<file path="src/rtl/imem_pkg.sv">
// Shared definitions for the loadable instruction memory: controller state
// encoding and the default fill word (ARM "B ." branch-to-self).
package imem_pkg;

   typedef enum logic [1:0] {
      ST_CLEAR = 2'd0,
      ST_RUN   = 2'd1,
      ST_LOAD  = 2'd2
   } imem_state_e;

   localparam logic [31:0] IMEM_FILL_WORD = 32'hEAFF_FFFE;

endpackage

</file>
<file path="src/rtl/imem_ram.sv">
// Word-organised program storage: one synchronous write port and one
// asynchronous read port, so a same-word write is visible right after the edge.
module imem_ram #(
   parameter int ADDR_BITS = 4
) (
   input  logic                 clk,
   input  logic                 wr_en,
   input  logic [ADDR_BITS-1:0] wr_addr,
   input  logic [31:0]          wr_data,
   input  logic [ADDR_BITS-1:0] rd_addr,
   output logic [31:0]          rd_data
);

   localparam int DEPTH = 2 ** ADDR_BITS;

   logic [31:0] mem_q [DEPTH];

   always_ff @(posedge clk) begin
      if (wr_en) begin
         mem_q[wr_addr] <= wr_data;
      end
   end

   assign rd_data = mem_q[rd_addr];

endmodule

</file>
<file path="src/rtl/imem_loadable.sv">
// Runtime-loadable instruction memory: clears itself to the fill word after
// reset, accepts a word-serial program load, and stalls the core while busy.
module imem_loadable
   import imem_pkg::*;
#(
   parameter int          ADDR_BITS = 4,
   parameter int          REG_READ  = 0,
   parameter logic [31:0] FILL_WORD = IMEM_FILL_WORD
) (
   input  logic                 clk,
   input  logic                 reset,
   input  logic [31:0]          A,
   output logic [31:0]          RD,
   output logic                 hold,
   input  logic                 ld_start,
   input  logic                 ld_valid,
   input  logic [31:0]          ld_data,
   input  logic                 ld_last,
   output logic                 ld_ready,
   output logic                 ld_done,
   output logic [ADDR_BITS:0]   ld_count
);

   localparam logic [ADDR_BITS-1:0] PTR_ONE  = 1;
   localparam logic [ADDR_BITS-1:0] PTR_LAST = '1;
   localparam logic [ADDR_BITS:0]   CNT_ONE  = 1;

   imem_state_e state_q, state_d;

   logic [ADDR_BITS-1:0] ptr_q, ptr_d;
   logic [ADDR_BITS:0]   ld_count_q, ld_count_d;
   logic                 ld_done_q, ld_done_d;

   logic                 accept;
   logic                 load_end;
   logic                 clear_end;
   logic                 wr_en;
   logic [31:0]          wr_data;

   logic [ADDR_BITS-1:0] fetch_idx;
   logic                 fetch_oor;
   logic [31:0]          ram_rd;
   logic [31:0]          rd_d;
   logic [1:0]           unused_byte_offset;

   assign accept    = ld_ready && ld_valid;
   assign load_end  = accept && (ld_last || (ptr_q == PTR_LAST));
   assign clear_end = (state_q == ST_CLEAR) && (ptr_q == PTR_LAST);

   always_ff @(posedge clk) begin
      if (reset) begin
         state_q <= ST_CLEAR;
      end else begin
         state_q <= state_d;
      end
   end

   always_comb begin
      state_d = state_q;
      case (state_q)
         ST_CLEAR: begin
            if (clear_end) begin
               state_d = ST_RUN;
            end
         end
         ST_RUN: begin
            if (ld_start) begin
               state_d = ST_LOAD;
            end
         end
         ST_LOAD: begin
            if (load_end) begin
               state_d = ST_RUN;
            end
         end
         default: state_d = ST_CLEAR;
      endcase
   end

   // Only RUN lets the core fetch; CLEAR and LOAD both own the write port.
   always_comb begin
      hold     = 1'b1;
      ld_ready = 1'b0;
      wr_en    = 1'b0;
      wr_data  = FILL_WORD;
      case (state_q)
         ST_CLEAR: begin
            wr_en = 1'b1;
         end
         ST_RUN: begin
            hold = 1'b0;
         end
         ST_LOAD: begin
            ld_ready = 1'b1;
            wr_en    = ld_valid;
            wr_data  = ld_data;
         end
         default: begin
            hold = 1'b1;
         end
      endcase
   end

   always_comb begin
      ptr_d      = ptr_q;
      ld_count_d = ld_count_q;
      ld_done_d  = 1'b0;
      case (state_q)
         ST_CLEAR: begin
            ptr_d = ptr_q + PTR_ONE;
         end
         ST_RUN: begin
            if (ld_start) begin
               ptr_d      = '0;
               ld_count_d = '0;
            end
         end
         ST_LOAD: begin
            if (accept) begin
               ptr_d      = ptr_q + PTR_ONE;
               ld_count_d = ld_count_q + CNT_ONE;
            end
            ld_done_d = load_end;
         end
         default: begin
            ptr_d = '0;
         end
      endcase
   end

   always_ff @(posedge clk) begin
      if (reset) begin
         ptr_q      <= '0;
         ld_count_q <= '0;
         ld_done_q  <= 1'b0;
      end else begin
         ptr_q      <= ptr_d;
         ld_count_q <= ld_count_d;
         ld_done_q  <= ld_done_d;
      end
   end

   assign ld_done  = ld_done_q;
   assign ld_count = ld_count_q;

   imem_ram #(
      .ADDR_BITS (ADDR_BITS)
   ) u_ram (
      .clk     (clk),
      .wr_en   (wr_en),
      .wr_addr (ptr_q),
      .wr_data (wr_data),
      .rd_addr (fetch_idx),
      .rd_data (ram_rd)
   );

   // Byte offset is meaningless for word fetches; any high address bit means out of range.
   assign unused_byte_offset = A[1:0];
   assign fetch_idx          = A[ADDR_BITS+1:2];
   assign fetch_oor          = |A[31:ADDR_BITS+2];

   always_comb begin
      rd_d = ram_rd;
      if (hold || fetch_oor) begin
         rd_d = FILL_WORD;
      end
   end

   generate
      if (REG_READ != 0) begin : g_reg_read
         logic [31:0] rd_q;

         always_ff @(posedge clk) begin
            if (reset) begin
               rd_q <= FILL_WORD;
            end else begin
               rd_q <= rd_d;
            end
         end

         assign RD = rd_q;
      end else begin : g_comb_read
         assign RD = rd_d;
      end
   endgenerate

endmodule

</file>
<file path="config.mk">
export PLATFORM = asap7
export DESIGN_NAME = imem_loadable
export DESIGN_NICKNAME = d
export VERILOG_FILES = /design/src/rtl/imem_pkg.sv /design/src/rtl/imem_ram.sv /design/src/rtl/imem_loadable.sv
export SDC_FILE = /design/constraint.sdc
export NUM_CORES = 1
export LEC_CHECK = 0
export BUFFER_PORTS_ARGS = -buffer_cell BUFx2_ASAP7_75t_R
export CELL_PAD_IN_SITES_DETAIL_PLACEMENT = 0
export CELL_PAD_IN_SITES_GLOBAL_PLACEMENT = 1
export CORE_MARGIN = 1
export CORE_UTILIZATION = 34
export CORNER = TC
export DETAILED_ROUTE_END_ITERATION = 16
export GPL_TIMING_DRIVEN = 0
export PLACE_DENSITY = 0.74
export RECOVER_POWER = 50
export SKIP_LAST_GASP = 1
export SLEW_MARGIN = 0
export SYNTH_ARGS = -nofsm -noshare
export SYNTH_HDL_FRONTEND = slang
export SYNTH_SLANG_ARGS = --single-unit
</file>
<file path="constraint.sdc">
# times in ps, capacitances in fF
create_clock -name clk -period 270 [get_ports clk]
set_input_delay 13.5 -clock clk [delete_from_list [all_inputs] [get_ports clk]]
set_output_delay 13.5 -clock clk [all_outputs]
set_load 5 [all_outputs]
</file>
<file path="asap7_excerpts/config.mk">
# Some lines of asap7/config.mk
# A value set with ?= is a default, which the design's own settings replace.
export DONT_USE_CELLS          = *x1p*_ASAP7* *xp*_ASAP7*
export DONT_USE_CELLS          += SDF* ICG*
export MIN_ROUTING_LAYER       ?= M2
export MIN_CLK_ROUTING_LAYER   ?= M4
export MAX_ROUTING_LAYER       ?= M7
</file>
<file path="asap7_excerpts/tech.lef">
# Some lines of asap7/lef/asap7_tech_1x_201209.lef
LAYER M1
  TYPE ROUTING ;
  DIRECTION VERTICAL ;
  PITCH 0.036 ;
  WIDTH 0.018 ;
END M1
LAYER M2
  TYPE ROUTING ;
  DIRECTION HORIZONTAL ;
  WIDTH 0.018 ;
  PITCH 0.045 0.036 ;
END M2
LAYER M3
  TYPE ROUTING ;
  DIRECTION VERTICAL ;
  PITCH 0.036 ;
  WIDTH 0.018 ;
END M3
LAYER M4
  TYPE ROUTING ;
  DIRECTION HORIZONTAL ;
  PITCH 0.048 ;
  WIDTH 0.024 ;
END M4
LAYER M5
  TYPE ROUTING ;
  DIRECTION VERTICAL ;
  PITCH 0.048 ;
  WIDTH 0.024 ;
END M5
LAYER M6
  TYPE ROUTING ;
  DIRECTION HORIZONTAL ;
  PITCH 0.064 ;
  WIDTH 0.032 ;
END M6
LAYER M7
  TYPE ROUTING ;
  DIRECTION VERTICAL ;
  PITCH 0.064 ;
  WIDTH 0.032 ;
  TYPE ROUTING ;
  DIRECTION VERTICAL ;
END M7
# Some lines of asap7/lef/asap7sc7p5t_28_R_1x_220121a.lef
SITE asap7sc7p5t
  CLASS CORE ;
  SIZE 0.054 BY 0.270 ;
END asap7sc7p5t
</file>
<file path="asap7_excerpts/setRC.tcl">
# Some lines of asap7/setRC.tcl
# kohm/um and fF/um, for estimates until the routed wires are extracted.
set_layer_rc -layer M2 -resistance 4.62311E-02 -capacitance 1.84542E-01
set_layer_rc -layer M3 -resistance 3.63251E-02 -capacitance 1.53955E-01
set_layer_rc -layer M4 -resistance 2.03083E-02 -capacitance 1.89434E-01
set_layer_rc -layer M5 -resistance 1.93005E-02 -capacitance 1.71593E-01
set_layer_rc -layer M6 -resistance 1.18619E-02 -capacitance 1.76146E-01
set_layer_rc -layer M7 -resistance 1.25311E-02 -capacitance 1.47030E-01
set_wire_rc -signal -resistance 3.23151E-02 -capacitance 1.73323E-01
set_wire_rc -clock -resistance 5.13971E-02 -capacitance 1.44549E-01
</file>
<file path="asap7_excerpts/cells.lib">
/* Parts of the Liberty data used for synthesis and timing (excerpt, values as in the source). It
   holds, for a selection of cell families, the type with the most instances after synthesis of run
   1. It also covers part of the worst setup path after synthesis of run 1. Delay tables are given
   for some arcs of that path. Further tables are examples, with their first few index points only.
   All files have the units and conditions of the first. Other cells, attributes and tables are
   omitted. */
/* asap7/lib/NLDM/asap7sc7p5t_OA_RVT_TT_nldm_211120.lib.gz */
library (asap7sc7p5t_OA_RVT_TT_nldm_211120) {
  delay_model : table_lookup;
  capacitive_load_unit (1,ff);
  leakage_power_unit : "1pW";
  time_unit : "1ps";
  voltage_unit : "1V";
  nom_temperature : 25;
  nom_voltage : 0.7;
  operating_conditions (PVT_0P7V_25C) {
    process : 1;
    temperature : 25;
    voltage : 0.7;
  }
  power_lut_template (power_template_7x7_x1) {
    variable_1 : input_transition_time;
    variable_2 : total_output_net_capacitance;
  }
  cell (OA21x2_ASAP7_75t_R) {
    area : 0.10206;
    leakage_power () {
      value : 177.822;
    }
    pin (Y) {
      direction : output;
      function : "(A1 * B) + (A2 * B)";
      internal_power () {
        related_pin : "B";
        when : "(!A1 * A2)";
        rise_power (power_template_7x7_x1) {
          index_1 ("5, 10, 20");
          index_2 ("1.44, 2.88");
          values ( \
            "0.171632, 0.179926", \
            "0.167973, 0.176017", \
            "0.163838, 0.167562" \
          );
        }
      }
    }
    pin (A1) {
      direction : input;
      capacitance : 0.554684;
    }
    pin (A2) {
      direction : input;
      capacitance : 0.584891;
    }
    pin (B) {
      direction : input;
      capacitance : 0.572654;
    }
  }
}
/* asap7/lib/NLDM/asap7sc7p5t_SEQ_RVT_TT_nldm_220123.lib */
library (asap7sc7p5t_SEQ_RVT_TT_nldm_220123) {
  power_lut_template (passive_power_template_7x1) {
    variable_1 : input_transition_time;
  }
  cell (DFFHQNx1_ASAP7_75t_R) {
    area : 0.2916;
    leakage_power () {
      value : 229.737;
    }
    pin (QN) {
      direction : output;
      function : "IQN";
    }
    pin (CLK) {
      direction : input;
      capacitance : 0.474736;
      internal_power () {
        when : "(!D * !QN)";
        fall_power (passive_power_template_7x1) {
          index_1 ("5, 10");
          values ( \
            "0.573837, 0.570405" \
          );
        }
      }
    }
    pin (D) {
      direction : input;
      capacitance : 0.558822;
    }
    ff (IQN,IQNN) {
      clocked_on : "CLK";
      next_state : "!D";
    }
  }
}
/* asap7/lib/NLDM/asap7sc7p5t_SIMPLE_RVT_TT_nldm_211120.lib.gz */
library (asap7sc7p5t_SIMPLE_RVT_TT_nldm_211120) {
  lu_table_template (delay_template_7x7_x1) {
    variable_1 : input_net_transition;
    variable_2 : total_output_net_capacitance;
  }
  cell (NAND2x1_ASAP7_75t_R) {
    area : 0.08748;
    leakage_power () {
      value : 91.2355;
    }
    pin (Y) {
      direction : output;
      function : "(!A) + (!B)";
      timing () {
        related_pin : "B";
        timing_sense : negative_unate;
        timing_type : combinational;
        cell_fall (delay_template_7x7_x1) {
          index_1 ("5, 10, 20, 40, 80, 160, 320");
          index_2 ("0.72, 1.44, 2.88, 5.76, 11.52, 23.04, 46.08");
          values ( \
            "6.5223, 8.65977, 12.8212, 21.0656, 37.5115, 70.413, 136.198", \
            "8.14373, 10.2745, 14.4145, 22.6994, 39.1016, 72.107, 137.834", \
            "10.2158, 13.1088, 17.7457, 25.9856, 42.3784, 75.3163, 141.036", \
            "12.9037, 16.8992, 23.1671, 32.7547, 49.335, 82.1571, 147.899", \
            "15.9811, 21.3879, 30.0204, 43.0511, 62.8081, 95.4389, 161.352", \
            "19.2702, 26.6206, 38.4652, 56.308, 82.4591, 122.475, 188.335", \
            "21.6028, 31.7518, 47.6553, 72.2157, 108.6, 161.703, 241.635" \
          );
        }
      }
    }
    pin (A) {
      direction : input;
      capacitance : 0.990183;
    }
    pin (B) {
      direction : input;
      capacitance : 0.990331;
    }
  }
  cell (OR5x1_ASAP7_75t_R) {
    area : 0.11664;
    pin (Y) {
      direction : output;
      function : "(A) + (B) + (C) + (D) + (E)";
      timing () {
        related_pin : "C";
        timing_sense : positive_unate;
        timing_type : combinational;
        cell_fall (delay_template_7x7_x1) {
          index_1 ("5, 10, 20, 40, 80, 160, 320");
          index_2 ("0.72, 1.44, 2.88, 5.76, 11.52, 23.04, 46.08");
          values ( \
            "43.0348, 47.5751, 54.8242, 66.6973, 87.219, 125.387, 200.241", \
            "44.1317, 48.6544, 55.9246, 67.7961, 88.3239, 126.508, 201.35", \
            "46.1618, 50.6988, 57.9767, 69.8347, 90.3825, 128.526, 203.373", \
            "50.0224, 54.5835, 61.8386, 73.7033, 94.2386, 132.428, 207.255", \
            "56.4011, 61.1034, 68.5777, 80.5696, 101.269, 139.418, 214.275", \
            "65.8652, 70.776, 78.4537, 90.8087, 111.851, 150.493, 225.353", \
            "80.3674, 85.7189, 93.9004, 106.673, 128.13, 166.921, 242.318" \
          );
        }
      }
    }
    pin (A) {
      direction : input;
      capacitance : 0.516661;
    }
    pin (B) {
      direction : input;
      capacitance : 0.469667;
    }
    pin (C) {
      direction : input;
      capacitance : 0.468006;
    }
    pin (D) {
      direction : input;
      capacitance : 0.468636;
    }
    pin (E) {
      direction : input;
      capacitance : 0.505944;
    }
  }
}
</file>
# Word-level counts from Yosys, hierarchy flattened
# Memories as Yosys holds them, arrays and structs flattened.
# Index checks and enable logic that the tools add are counted.
[op_classes]
addsub = 2
eq_ne = 7
n_mux = 17
bitwise = 1
reduce_logical = 12
[ops]
columns = ["op", "count"]
rows = [
  ["$mux 32", 2],
  ["$reduce_or 26->1", 1],
  ["$pmux 4 s3", 1],
  ["$mux 5", 2],
  ["$pmux 5 s2", 1],
  ["$mux 4", 2],
  ["$ne 2x2->1 const B", 4],
  ["$mux 2", 3],
  ["$pmux 2 s3", 1],
  ["$reduce_and 3->1", 2],
  ["$add 5x1->5 const B", 1],
  ["$add 4x1->4 const B", 1],
  ["$eq 4x4->1 const B", 1],
  ["$mux 1", 4],
  ["$logic_and 1x1->1", 3],
  ["$eq 2x1->1 const B", 1],
  ["$eq 2x2->1 const B", 1],
  ["$logic_not 2->1", 1],
  ["$logic_or 1x1->1", 2],
  ["$pmux 1 s2", 1],
  ["$reduce_and 2->1", 1],
  ["$reduce_bool 2->1", 1],
  ["$reduce_or 2->1", 1],
  ["$not 1->1", 1],
]
[word_totals]
ff_bits = 12
ram_bits = 512
input_bits = 69
out_inout_bits = 40
elab_cells = 44
memories = 1
[memory_table]
columns = ["memory", "depth", "word_bits", "read_ports", "rd_ports_with_merged_regs", "wr", "line_no", "text"]
rows = [
  ["u_ram.mem_q", 16, 32, 1, 0, 1, "imem_ram.sv:16", "logic [31:0] mem_q [DEPTH];"],
]

# Logic depth before layout (Yosys ltp)
# Gate-level depths: netlist of run 1.
[logic_depth]
depth_word = 6
depth_mapped = 9
mapped_depth_nobuf = 6

# Modules after synthesis
# A second synthesis of run 1 with hierarchy kept.
[hier_totals]
cells_unflattened = 2837
area_unflattened_um2 = 363.990
[modules_own_cells]
columns = ["mod", "instances", "cells_per_inst", "area_per_inst_um2", "seq_area_each_um2"]
rows = [
  ["imem_ram", 1, 2673, 344.963, 149.299],
  ["imem_loadable", 1, 164, 19.027, 3.499],
]

# Worst setup path before layout of run 1
# Ideal clock, no wire load.
[synth_path]
path_kind = "register -> output"
startpoint = "register state_q[0]"
endpoint = "output RD[10]"
t_arrival_ps = 296.6
required_time_ps = 256.5
slack_ps = -40.1
stages_incl_launch_ff = 9
path_buffers = 3
path_cell_list = "DFFHQNx1 > BUFx3 > INVx1 > NAND2x1 > OR5x1 > OR2x2 > BUFx12f > BUFx12f > OR3x1"
[synth_between]
elab_chain_len = 4
[synth_lines]
columns = ["item", "line_no", "text"]
rows = [
  ["from (decl)", "imem_loadable.sv:28", "imem_state_e state_q, state_d;"],
  ["from (signal assigned)", "imem_loadable.sv:54", "state_q <= state_d;"],
  ["$eq 2x1->1", "imem_loadable.sv:86", "case (state_q)"],
  ["$mux 1", "imem_loadable.sv:86", ""],
  ["via hold", "imem_loadable.sv:14", "output logic hold,"],
  ["$logic_or 1x1->1", "imem_loadable.sv:164", "if (hold || fetch_oor) begin"],
  ["$mux 32", "imem_loadable.sv:164", ""],
  ["to (decl)", "imem_loadable.sv:13", "output logic [31:0] RD,"],
]
# The timed path passes the listed nets, and every way through them passes these cells.

# Final worst setup path of run 1
[layout_path]
startpoint = "register state_q[0]"
endpoint = "output RD[15]"
[layout_between]
elab_chain_len = 4
[layout_lines]
columns = ["item", "line_no"]
rows = [
  ["$eq 2x1->1", "imem_loadable.sv:86"],
  ["$mux 1", "imem_loadable.sv:86"],
  ["$logic_or 1x1->1", "imem_loadable.sv:164"],
  ["$mux 32", "imem_loadable.sv:164"],
]
# No other way between the ends.

# Cells and area after synthesis of run 1, for the excerpt's cell types
[synth_cell_usage]
columns = ["cell_type", "count", "total_area_um2"]
rows = [
  ["DFFHQNx1", 524, 152.798],
  ["NAND2x1", 504, 44.090],
  ["OA21x2", 499, 50.928],
  ["OR5x1", 4, 0.467],
  ["types not in the excerpt (18)", 1286, 111.114],
  ["total", 2817, 359.397],
]

# Worst setup path after synthesis of run 1, arc by arc
# Ideal clock, no wire load.
[synth_path_start]
path_kind = "register -> output"
launch_clk_at_ps = 0.0
[synth_path_arcs]
columns = ["cell_type", "arc", "edges", "input_transition_ps", "load_cap_fF", "arc_delay_ps", "out_arrival_ps"]
rows = [
  ["DFFHQNx1", "CLK -> QN", "rise -> fall", 0.0, 0.63, 43.0, 43.0],
  ["BUFx3", "A -> Y", "fall -> fall", 18.0, 4.52, 25.6, 68.6],
  ["INVx1", "A -> Y", "fall -> rise", 14.9, 4.77, 26.6, 95.3],
  ["NAND2x1", "B -> Y", "rise -> fall", 44.3, 5.47, 32.9, 128.1],
  ["OR5x1", "C -> Y", "fall -> fall", 42.7, 1.51, 55.4, 183.5],
  ["OR2x2", "A -> Y", "fall -> fall", 22.2, 2.34, 29.9, 213.4],
  ["BUFx12f", "A -> Y", "fall -> fall", 14.3, 9.36, 21.1, 234.5],
  ["BUFx12f", "A -> Y", "fall -> fall", 10.9, 5.89, 18.5, 253.0],
  ["OR3x1", "A -> Y", "fall -> fall", 8.6, 5.00, 43.6, 296.6],
]
[synth_capture]
t_arrival_ps = 296.6
required_time_ps = 256.5
slack_ps = -40.1

==> flow_summary.ini, run 1 <==
[drt]
wl_per_cell_microns = 3.12
dr.pass1.iters = 5
drt_iter0_markers = 507
num_vias = 28100
vias_per_cell = 8.00
ant_nets = 0
drt_wl_total_microns = 11000
drc = 0

[global_route]
grt_pass1_wl_microns = 14600
grt_usage_pct = 10.1
grt_pass1_vias = 23000
grt_max_degree = 23
gr-total-overflow = 0

[place]
port_buffers = 103
gp_congestion = 0.596
post-dp-hpwl_microns = 7530

[synth]
syn_nets = 2886
syn_avg_cell_area_sq_um = 0.128
yosysTopAreaCell = DFFHQNx1
syn_area_sq_um = 359
yosys_warnings = 1
synthCells = 2817
seq_area_frac_synth_pct = 42.5
ys_top_cells_by_area = DFFHQNx1, OA21x2, NAND2x1
synth-seq-cells = 524
synth_top_area_share_pct = 42.5
synth.distinct_cells = 22

[worst_setup_path]
reg2reg_from = state_q[1]
startpoint = state_q[0]
worstSetupPathDepth = 9
r2r_slack_ps = -77
arrival_ps = 395
critPathMaxStageDelay_ps = 53
slowest_stage = DFFHQNx1
r2r_end = u_ram.mem_q[0][5]
crit_fanout = 9
rr_worst_depth = 12
critPathKind = flop to output port
crit_chain = BUFx6f > INVx6 > NAND2x2 > OR5x1 > OR2x2 > BUFx12f > BUFx12f > OR3x2 > BUFx6f
endpoint = RD[15]
cp-start-kind = flop
cp.required_ps = 257
cp_num_buf_inv = 5
cp_top_family = simple AND/OR/NAND/NOR gates
crit_path_end_kind = output port

[clocking]
cts_tree = built
root_buffer = BUFx8
clk_path_buf_depth = 3
cts_num_sinks = 524
path_clk_slew_ps = 17
h-tree-depth = 1
numCtsBuffers = 30
insertion_delay_ps = 106

[layout]
areaGrowthSynthToFinish_pct = 20.2
n_antenna_cell = 0
final_layout_size_suffix_gt1_share_pct = 49.7
mostFrequentLayoutCells = DFFHQNx1, OA21x2, NAND2x1, AO21x1, BUFx2
layout_commonest_cell = DFFHQNx1
final_nets = 3258
utilization_pct = 41.1
fillers = 5146

[power_and_ir_drop]
leakagePower_nw = 495
total_power_mw = 5.07
ir_drop_mv = 5.77
power_density_nw_per_um2 = 11700

[floorplan]
die_y_microns = 34.5
boundaryPins = 109
die_w_microns = 34.5
initial_core_util_pct = 34.2
die-area_sq_um = 1190
core-area_sq_um = 1050
rows = 120

[sta]
rsz0062_at_grt = yes
setup_viol = 555
hold_viol = 0
finClkSkew_ps = 11.9
tightest_slew_ps = 120
timing.fmax_ghz = 2.45
slew_headroom_pct = 62.4
setup_slack_ps = -139
fin_crit_ps = 409
fin_crit_sh_pct = 151
drv_slew = 0

[min_path]
hold_class = input port to flop

[outcome]
failed_checks = setup timing
status = complete, but fails checks

[run]
cap_viol_max_count = 0
-- cell usage after synthesis --
cell type and instances:
OR4x1 8, OA211x2 144, BUFx2 250, AND4x1 6, AO21x1 319, DFFHQNx1 524
OR3x1 96, AND2x2 123, OR2x2 7, OR5x1 4, AND3x1 60, OA21x2 499
AOI21x1 7, INVx1 155, AOI211x1 4, NAND2x2 4, NOR2x1 36, BUFx12f 3
NAND2x1 504, BUFx3 7, AO221x1 1, AOI22x1 56
-- state kept, by name (all words and copies together), names as in the netlist --
signal and cells:
u_ram.mem_q 512, state_q 2, ptr_q 4, ld_done 1, ld_count 5
-- stage by stage --
step / worst slack, ps / setup TNS (ps) / cells / area [sq um] / hold WS, ps
after floorplan: -5.00 / -357 / 2817 / 362 / 38.2
after global placement: -110 / -21785 / 3221 / 378 / 44.8
after detailed placement: -106 / -22313 / 3221 / 378 / 45.2
after CTS: -151 / -32044 / 3417 / 410 / 0.787
after global routing: -157 / -39477 / 3512 / 432 / 0.763
final: -139 / -34870 / 3512 / 432 / 5.24
-- cells by family after synthesis --
logic type             count (synthesis)  synth area share, %
buffers and inverters                415                 7.35
and+or+nand+nor                      848                 20.8
DFF                                  524                 42.5
AOI/OAI and AO/OA                   1030                 29.3
-- worst min-delay path by stage --
stage	from	end	slack (ps)	cells past startpoint
final	ld_data[17]	u_ram.mem_q[13][17]	5	5
after global routing	ld_data[19]	u_ram.mem_q[1][19]	0.8	5
after CTS	ld_data[29]	u_ram.mem_q[14][29]	0.8	5
after detailed placement	ld_valid	ld_done	45	2
after global placement	reset	ld_count[3]	45	2
after floorplan	reset	ld_count[4]	38	2
-- final cells by class --
type | count | area [sq um] | share of cell area (%)
repair buffers | 335 | 35.0 | 8.11
multi-input cells | 1886 | 189 | 43.7
plain buffers | 257 | 27.4 | 6.34
clock inverters | 4 | 0.335 | 0.0776
well taps | 301 | 8.78 | 2.03
clock buffers | 50 | 12.0 | 2.78
inverters | 155 | 6.94 | 1.61
flip-flops and latches | 524 | 153 | 35.4
-- power by group --
group	internal [mW]	leakage (nW)	switching [mW]
Sequential	2.48	113	0.0608
Clock	0.923	18.7	0.841
Combinational	0.399	363	0.373
Total	3.80	495	1.27
-- routing by layer --
layer	GRT usage [%]	wire length, microns
M2	25.4	4460
M3	20.9	5250
M4	1.50	1070
M5	1.05	178
M6	0	0
M7	0	0
-- repair_timing --
item                                   CTS  global route
gates resized for setup                283           348
setup endpoints to repair              550           555
setup buffers                           37            58
endpoints found under the hold margin  383             0
hold buffers                            92             0
cloned                                  13            41
pin swaps                               27            22
-- worst reg2reg max path, delay by kind of cell (launching register included) --
family / cells / stage delay (ps)
AOI/OAI and AO/OA: 1 / 22
buffers and inverters: 7 / 153
DFF: 1 / 54
and+or+nand+nor: 4 / 99
Note: power is estimated with default switching activity, not from simulation.
==> run 2: changes to the inputs <==
--- a/config.mk
+++ b/config.mk
@@ -13,10 +13,10 @@
 export CORNER = TC
 export DETAILED_ROUTE_END_ITERATION = 16
 export GPL_TIMING_DRIVEN = 0
-export PLACE_DENSITY = 0.74
+export PLACE_DENSITY = 0.71
 export RECOVER_POWER = 50
 export SKIP_LAST_GASP = 1
-export SLEW_MARGIN = 0
+export SLEW_MARGIN = 20
 export SYNTH_ARGS = -nofsm -noshare
 export SYNTH_HDL_FRONTEND = slang
 export SYNTH_SLANG_ARGS = --single-unit
==> constraint.sdc (replaced) <==
# times in ps, capacitances in fF
create_clock -name clk -period 488 [get_ports clk]
set_input_delay 24.4 -clock clk [delete_from_list [all_inputs] [get_ports clk]]
set_output_delay 24.4 -clock clk [all_outputs]
set_load 5 [all_outputs]
==> flow_summary.ini, run 2 (synthesis results as in run 1) <==
[sta]
fin_crit_sh_pct = 96.4
hold_viol = 0
tightest_slew_ps = 144
setup_tns_ps = 0
setup_viol = 0
drv_slew = 0
timing.fmax_ghz = 2.12
rsz0062_at_grt = no
finClkSkew_ps = 13.3
slew_headroom_pct = 55.0
fin_crit_ps = 471

[layout]
n_antenna_cell = 0
largest_reg_flops = 512
final_nets = 3069
utilization_pct = 37.3
areaGrowthSynthToFinish_pct = 9.24
regMostFlops = u_ram.mem_q
layout_commonest_cell = DFFHQNx1
fin_area_sq_um = 393
final_layout_size_suffix_gt1_share_pct = 41.0
mostFrequentLayoutCells = DFFHQNx1, NAND2x1, OA21x2, BUFx2, AO21x1
fillers = 5245

[global_route]
grt_pass1_wl_microns = 14300
gr-total-overflow = 0
grt_pass1_vias = 22600
grt_usage_pct = 9.79
grt_max_degree = 24

[place]
port_buffers = 103
gp_congestion = 0.595
post-dp-hpwl_microns = 7600
placed_cell_area_sq_um = 376

[drt]
wl_per_cell_microns = 3.02
num_vias = 26600
drc = 0
m2_length_microns = 4300
dr.pass1.iters = 4
ant_nets = 0
wl_m4_microns = 759
drt_wl_total_microns = 10000
m3_length_microns = 4850
vias_per_cell = 8.00
drt_iter0_markers = 504

[worst_setup_path]
cp.required_ps = 464
crit_path_end_kind = output port
cp_common_cell = BUFx12f
cp_num_buf_inv = 5
cp_top_family = simple AND/OR/NAND/NOR gates
arrival_ps = 446
crit_fanout = 10
crit_chain = BUFx3 > INVx3 > NAND2x1 > OR5x1 > OR2x2 > BUFx12f > BUFx12f > OR3x1 > BUFx2
critPathKind = flop to output port
slowest_stage = OR5x1
cp-start-kind = flop
critPathMaxStageDelay_ps = 53

[floorplan]
boundaryPins = 109
core-area_sq_um = 1050
die-area_sq_um = 1190
die_y_microns = 34.5
initial_core_util_pct = 34.2
die_w_microns = 34.5
rows = 120

[outcome]
status = finished clean

[clocking]
h-tree-depth = 1
insertion_delay_ps = 106
path_clk_slew_ps = 19
clk_path_buf_depth = 3
cts_num_sinks = 524
cts_tree = built
numCtsBuffers = 31
root_buffer = BUFx8

[power_and_ir_drop]
power_density_nw_per_um2 = 7090
ir_drop_mv = 3.57
leakagePower_nw = 399
total_power_mw = 2.78

[run]
cap_viol_max_count = 0

[min_path]
hold_class = input port to flop
## run 2: cell types whose count changed in the layout (fill, tap and decap cells not counted), sizes merged
| cell | previous run | this run |
|---|---|---|
| CKINVDC | 0 | 2 |
| NAND2 | 516 | 508 |
| BUF | 642 | 458 |
| INV | 159 | 161 |
## run 2: worst reg2reg max path, stage delays in order (launching register included)
cell      delay, ps
DFFHQNx1         51
BUFx2            36
OR2x2            34
AND4x1           31
BUFx2            30
NAND2x1          56
BUFx2            68
NAND2x1          27
OA21x2           24
## run 2: final timing paths
kind                          start                  end  slack (ps)  depth (start not counted)
setup reg to reg         state_q[1]    u_ram.mem_q[5][6]         111                          8
setup / recovery         state_q[0]               RD[16]          17                          9
hold reg to reg   u_ram.mem_q[3][4]    u_ram.mem_q[3][4]          65                          2
hold / removal          ld_data[12]  u_ram.mem_q[12][12]           4                          3
## run 2: layer usage
layer / track usage [%] / up-vias / share of wire, %
M4: 1.73 / 133 / 7.6
M5: 0.880 / 0 / 1.4
M2: 24.8 / 15300 / 43
M3: 20.0 / 1329 / 48
M7: 0 / - / 0
M1: - / 9855 / -
M6: 0 / 0 / 0
## run 2: final cells by class
class                   count  area, sq um  area share (%)
multi-input cells        1878          180            45.8
well taps                 301         8.78            2.24
flip-flops and latches    524          153            38.9
clock inverters             8         1.17           0.297
repair buffers            150         10.9            2.79
plain buffers             260         19.6            4.99
clock buffers              48         12.6            3.20
inverters                 155         6.81            1.73
## run 2: per-stage QoR
stage	std cells	hold slack, ps	setup WS, ps
after floorplan	2817	49.1	167
after global placement	3221	56.2	90.9
after detailed placement	3221	56.1	91.2
after CTS	3323	1.13	14.9
after global routing	3324	1.50	3.51
final	3324	3.80	17.4
## run 2: power breakdown
group	internal (mW)	total [mW]	switching, mW
clock	0.547	1.02	0.476
sequential	1.37	1.40	0.0310
combinational	0.177	0.359	0.182
total	2.09	2.78	0.689
## run 2: repair_timing
item                       in CTS  in global routing
setup buffers                   0                  0
setup endpoints to repair       3                  3
hold buffers                   46                  1
resized for setup               1                  1
hold endpoints to repair      176                  1
==> run 3: changes to the inputs <==
--- a/config.mk
+++ b/config.mk
@@ -11,9 +11,10 @@
 export CORE_MARGIN = 1
 export CORE_UTILIZATION = 34
 export CORNER = TC
+export CTS_BUF_LIST = BUFx8_ASAP7_75t_R
 export DETAILED_ROUTE_END_ITERATION = 16
 export GPL_TIMING_DRIVEN = 0
-export PLACE_DENSITY = 0.71
+export PLACE_DENSITY = 0.63
 export RECOVER_POWER = 50
 export SKIP_LAST_GASP = 1
 export SLEW_MARGIN = 20
==> flow_summary.ini, run 3 (synthesis results as in run 1) <==
[sta]
slew_headroom_pct = 52.8
timing.fmax_ghz = 2.19
fin_crit_sh_pct = 93.6
finClkSkew_ps = 6.09
hold_viol = 0
setup_viol = 0
hold_slack_ps = 9.22
rsz0062_at_grt = no
drv_slew = 0
fin_crit_ps = 457
tightest_slew_ps = 151
setup_tns_ps = 0

[global_route]
grt_max_degree = 11
gr-total-overflow = 0
grt_pass1_wl_microns = 14800
grt_pass1_vias = 23800
grt_usage_pct = 10.2

[drt]
ant_nets = 0
drc = 0
vias_per_cell = 7.85
wl_m4_microns = 798
dr.pass1.iters = 4
drt_iter0_markers = 441
num_vias = 26200
wl_per_cell_microns = 3.09
m2_length_microns = 4310
m3_length_microns = 4990
drt_wl_total_microns = 10300

[layout]
final_nets = 3074
final_layout_size_suffix_gt1_share_pct = 40.7
mostFrequentLayoutCells = DFFHQNx1, NAND2x1, OA21x2, BUFx2, AO21x1
regMostFlops = u_ram.mem_q
areaGrowthSynthToFinish_pct = 9.01
layout_commonest_cell = DFFHQNx1
largest_reg_flops = 512
n_antenna_cell = 0

[power_and_ir_drop]
pwr-share-comb_pct = 12.7
switching_share_pct = 24.0
power_density_nw_per_um2 = 7140
p_int_mw = 2.12
pwr-share-seq_pct = 50.4
leakagePower_nw = 396
ir_drop_mv = 1.94
p_switching_uw = 671
clkPwrFrac_pct = 37.0

[place]
port_buffers = 103
gp_congestion = 0.599
post-dp-hpwl_microns = 7950

[run]
cap_viol_max_count = 0

[clocking]
insertion_delay_ps = 90
numCtsBuffers = 68
h-tree-depth = 3
root_buffer = BUFx8
clk_path_buf_depth = 3
post_cts_resized = 0
cts_tree = built
path_clk_slew_ps = 15
cts_num_sinks = 524

[floorplan]
boundaryPins = 109
die_w_microns = 34.5
rows = 120
initial_core_util_pct = 34.2
die_y_microns = 34.5
core-area_sq_um = 1050
die-area_sq_um = 1190

[min_path]
min_path_cells = 5
hp-start = ld_start
hold_class = input port to flop
holdPathEnd = state_q[0]

[worst_setup_path]
rr_worst_depth = 8
crit_path_end_kind = output port
r2r_slack_ps = 110
r2r_end = u_ram.mem_q[10][26]
critPathKind = flop to output port
cp_num_buf_inv = 5
crit_fanout = 10
crit_chain = BUFx2 > INVx1 > NAND2x1 > OR5x1 > OR2x2 > BUFx12f > BUFx12f > OR3x1 > BUFx2
arrival_ps = 433
cp.required_ps = 464
cp-start-kind = flop
reg2reg_from = state_q[1]
cp_top_family = buffers and inverters
slowest_stage = OR5x1
critPathMaxStageDelay_ps = 52

[outcome]
status = finished clean
-- run 3: repair_timing --
item / CTS / global route
hold buffers: 15 / 0
endpoints found under the hold margin: 14 / 0
setup buffers: 0 / 0
setup endpoints to repair: 0 / 0
-- run 3: cell type report --
class                           instances  area (sq um)
Clock inverter                         21         0.962
Sequential cell                       524           153
Buffer                                260          19.6
Tap cell                              301          8.78
Timing Repair Buffer                  118          8.60
Fill cell                            5126           660
Multi-Input combinational cell       1878           180
Inverter                              155          6.78
Clock buffer                           82          14.3
-- run 3: how the worst max path moves through the flow --
stage	cells after the start	startpoint	to	slack, ps
floorplan	8	state_q[0]	RD[10]	167
global placement	9	A[2]	RD[15]	90
detailed placement	9	A[2]	RD[15]	90
CTS	9	state_q[0]	RD[15]	29
global route	9	state_q[0]	RD[16]	11
finish	9	state_q[0]	RD[16]	31
-- run 3: power by group through the flow --
stage          Combinational (mW)  Clock, mW  Sequential (mW)
6_report                    0.354       1.03             1.41
5_1_grt                     0.368       1.09             1.41
4_1_cts                     0.353       1.04             1.41
3_5_place_dp                0.350          0             1.45
3_3_place_gp                0.348          0             1.45
2_1_floorplan               0.290          0             1.44
-- run 3: worst register-to-register path, stage delays in order, from the launching register on --
cell and delay (ps):
DFFHQNx1 49, BUFx2 34, OR2x2 33, AND4x1 31
BUFx2 36, NAND2x1 59, BUFx2 70, NAND2x1 29
OA21x2 24
-- run 3: through the flow --
step	power (mW)	instance area [sq um]	utilization, %	std cells	setup WS [ps]
6_report	2.80	392	37.3	3339	31.1
5_1_grt	2.87	392	37.3	3339	10.5
4_1_cts	2.80	392	37.3	3339	29.2
3_5_place_dp	1.80	376	35.7	3221	89.7
3_3_place_gp	1.79	376	35.7	3221	89.8
2_1_floorplan	1.73	359	-	2817	167
-- run 3: per-layer routing --
layer / share of wire [%] / track usage [%] / vias up
M2: 42 / 24.2 / 14900
M5: 2.0 / 1.88 / 0
M7: 0 / 0 / -
M6: 0 / 0 / 0
M4: 7.7 / 2.54 / 152
M3: 48 / 20.9 / 1289
M1: - / - / 9875
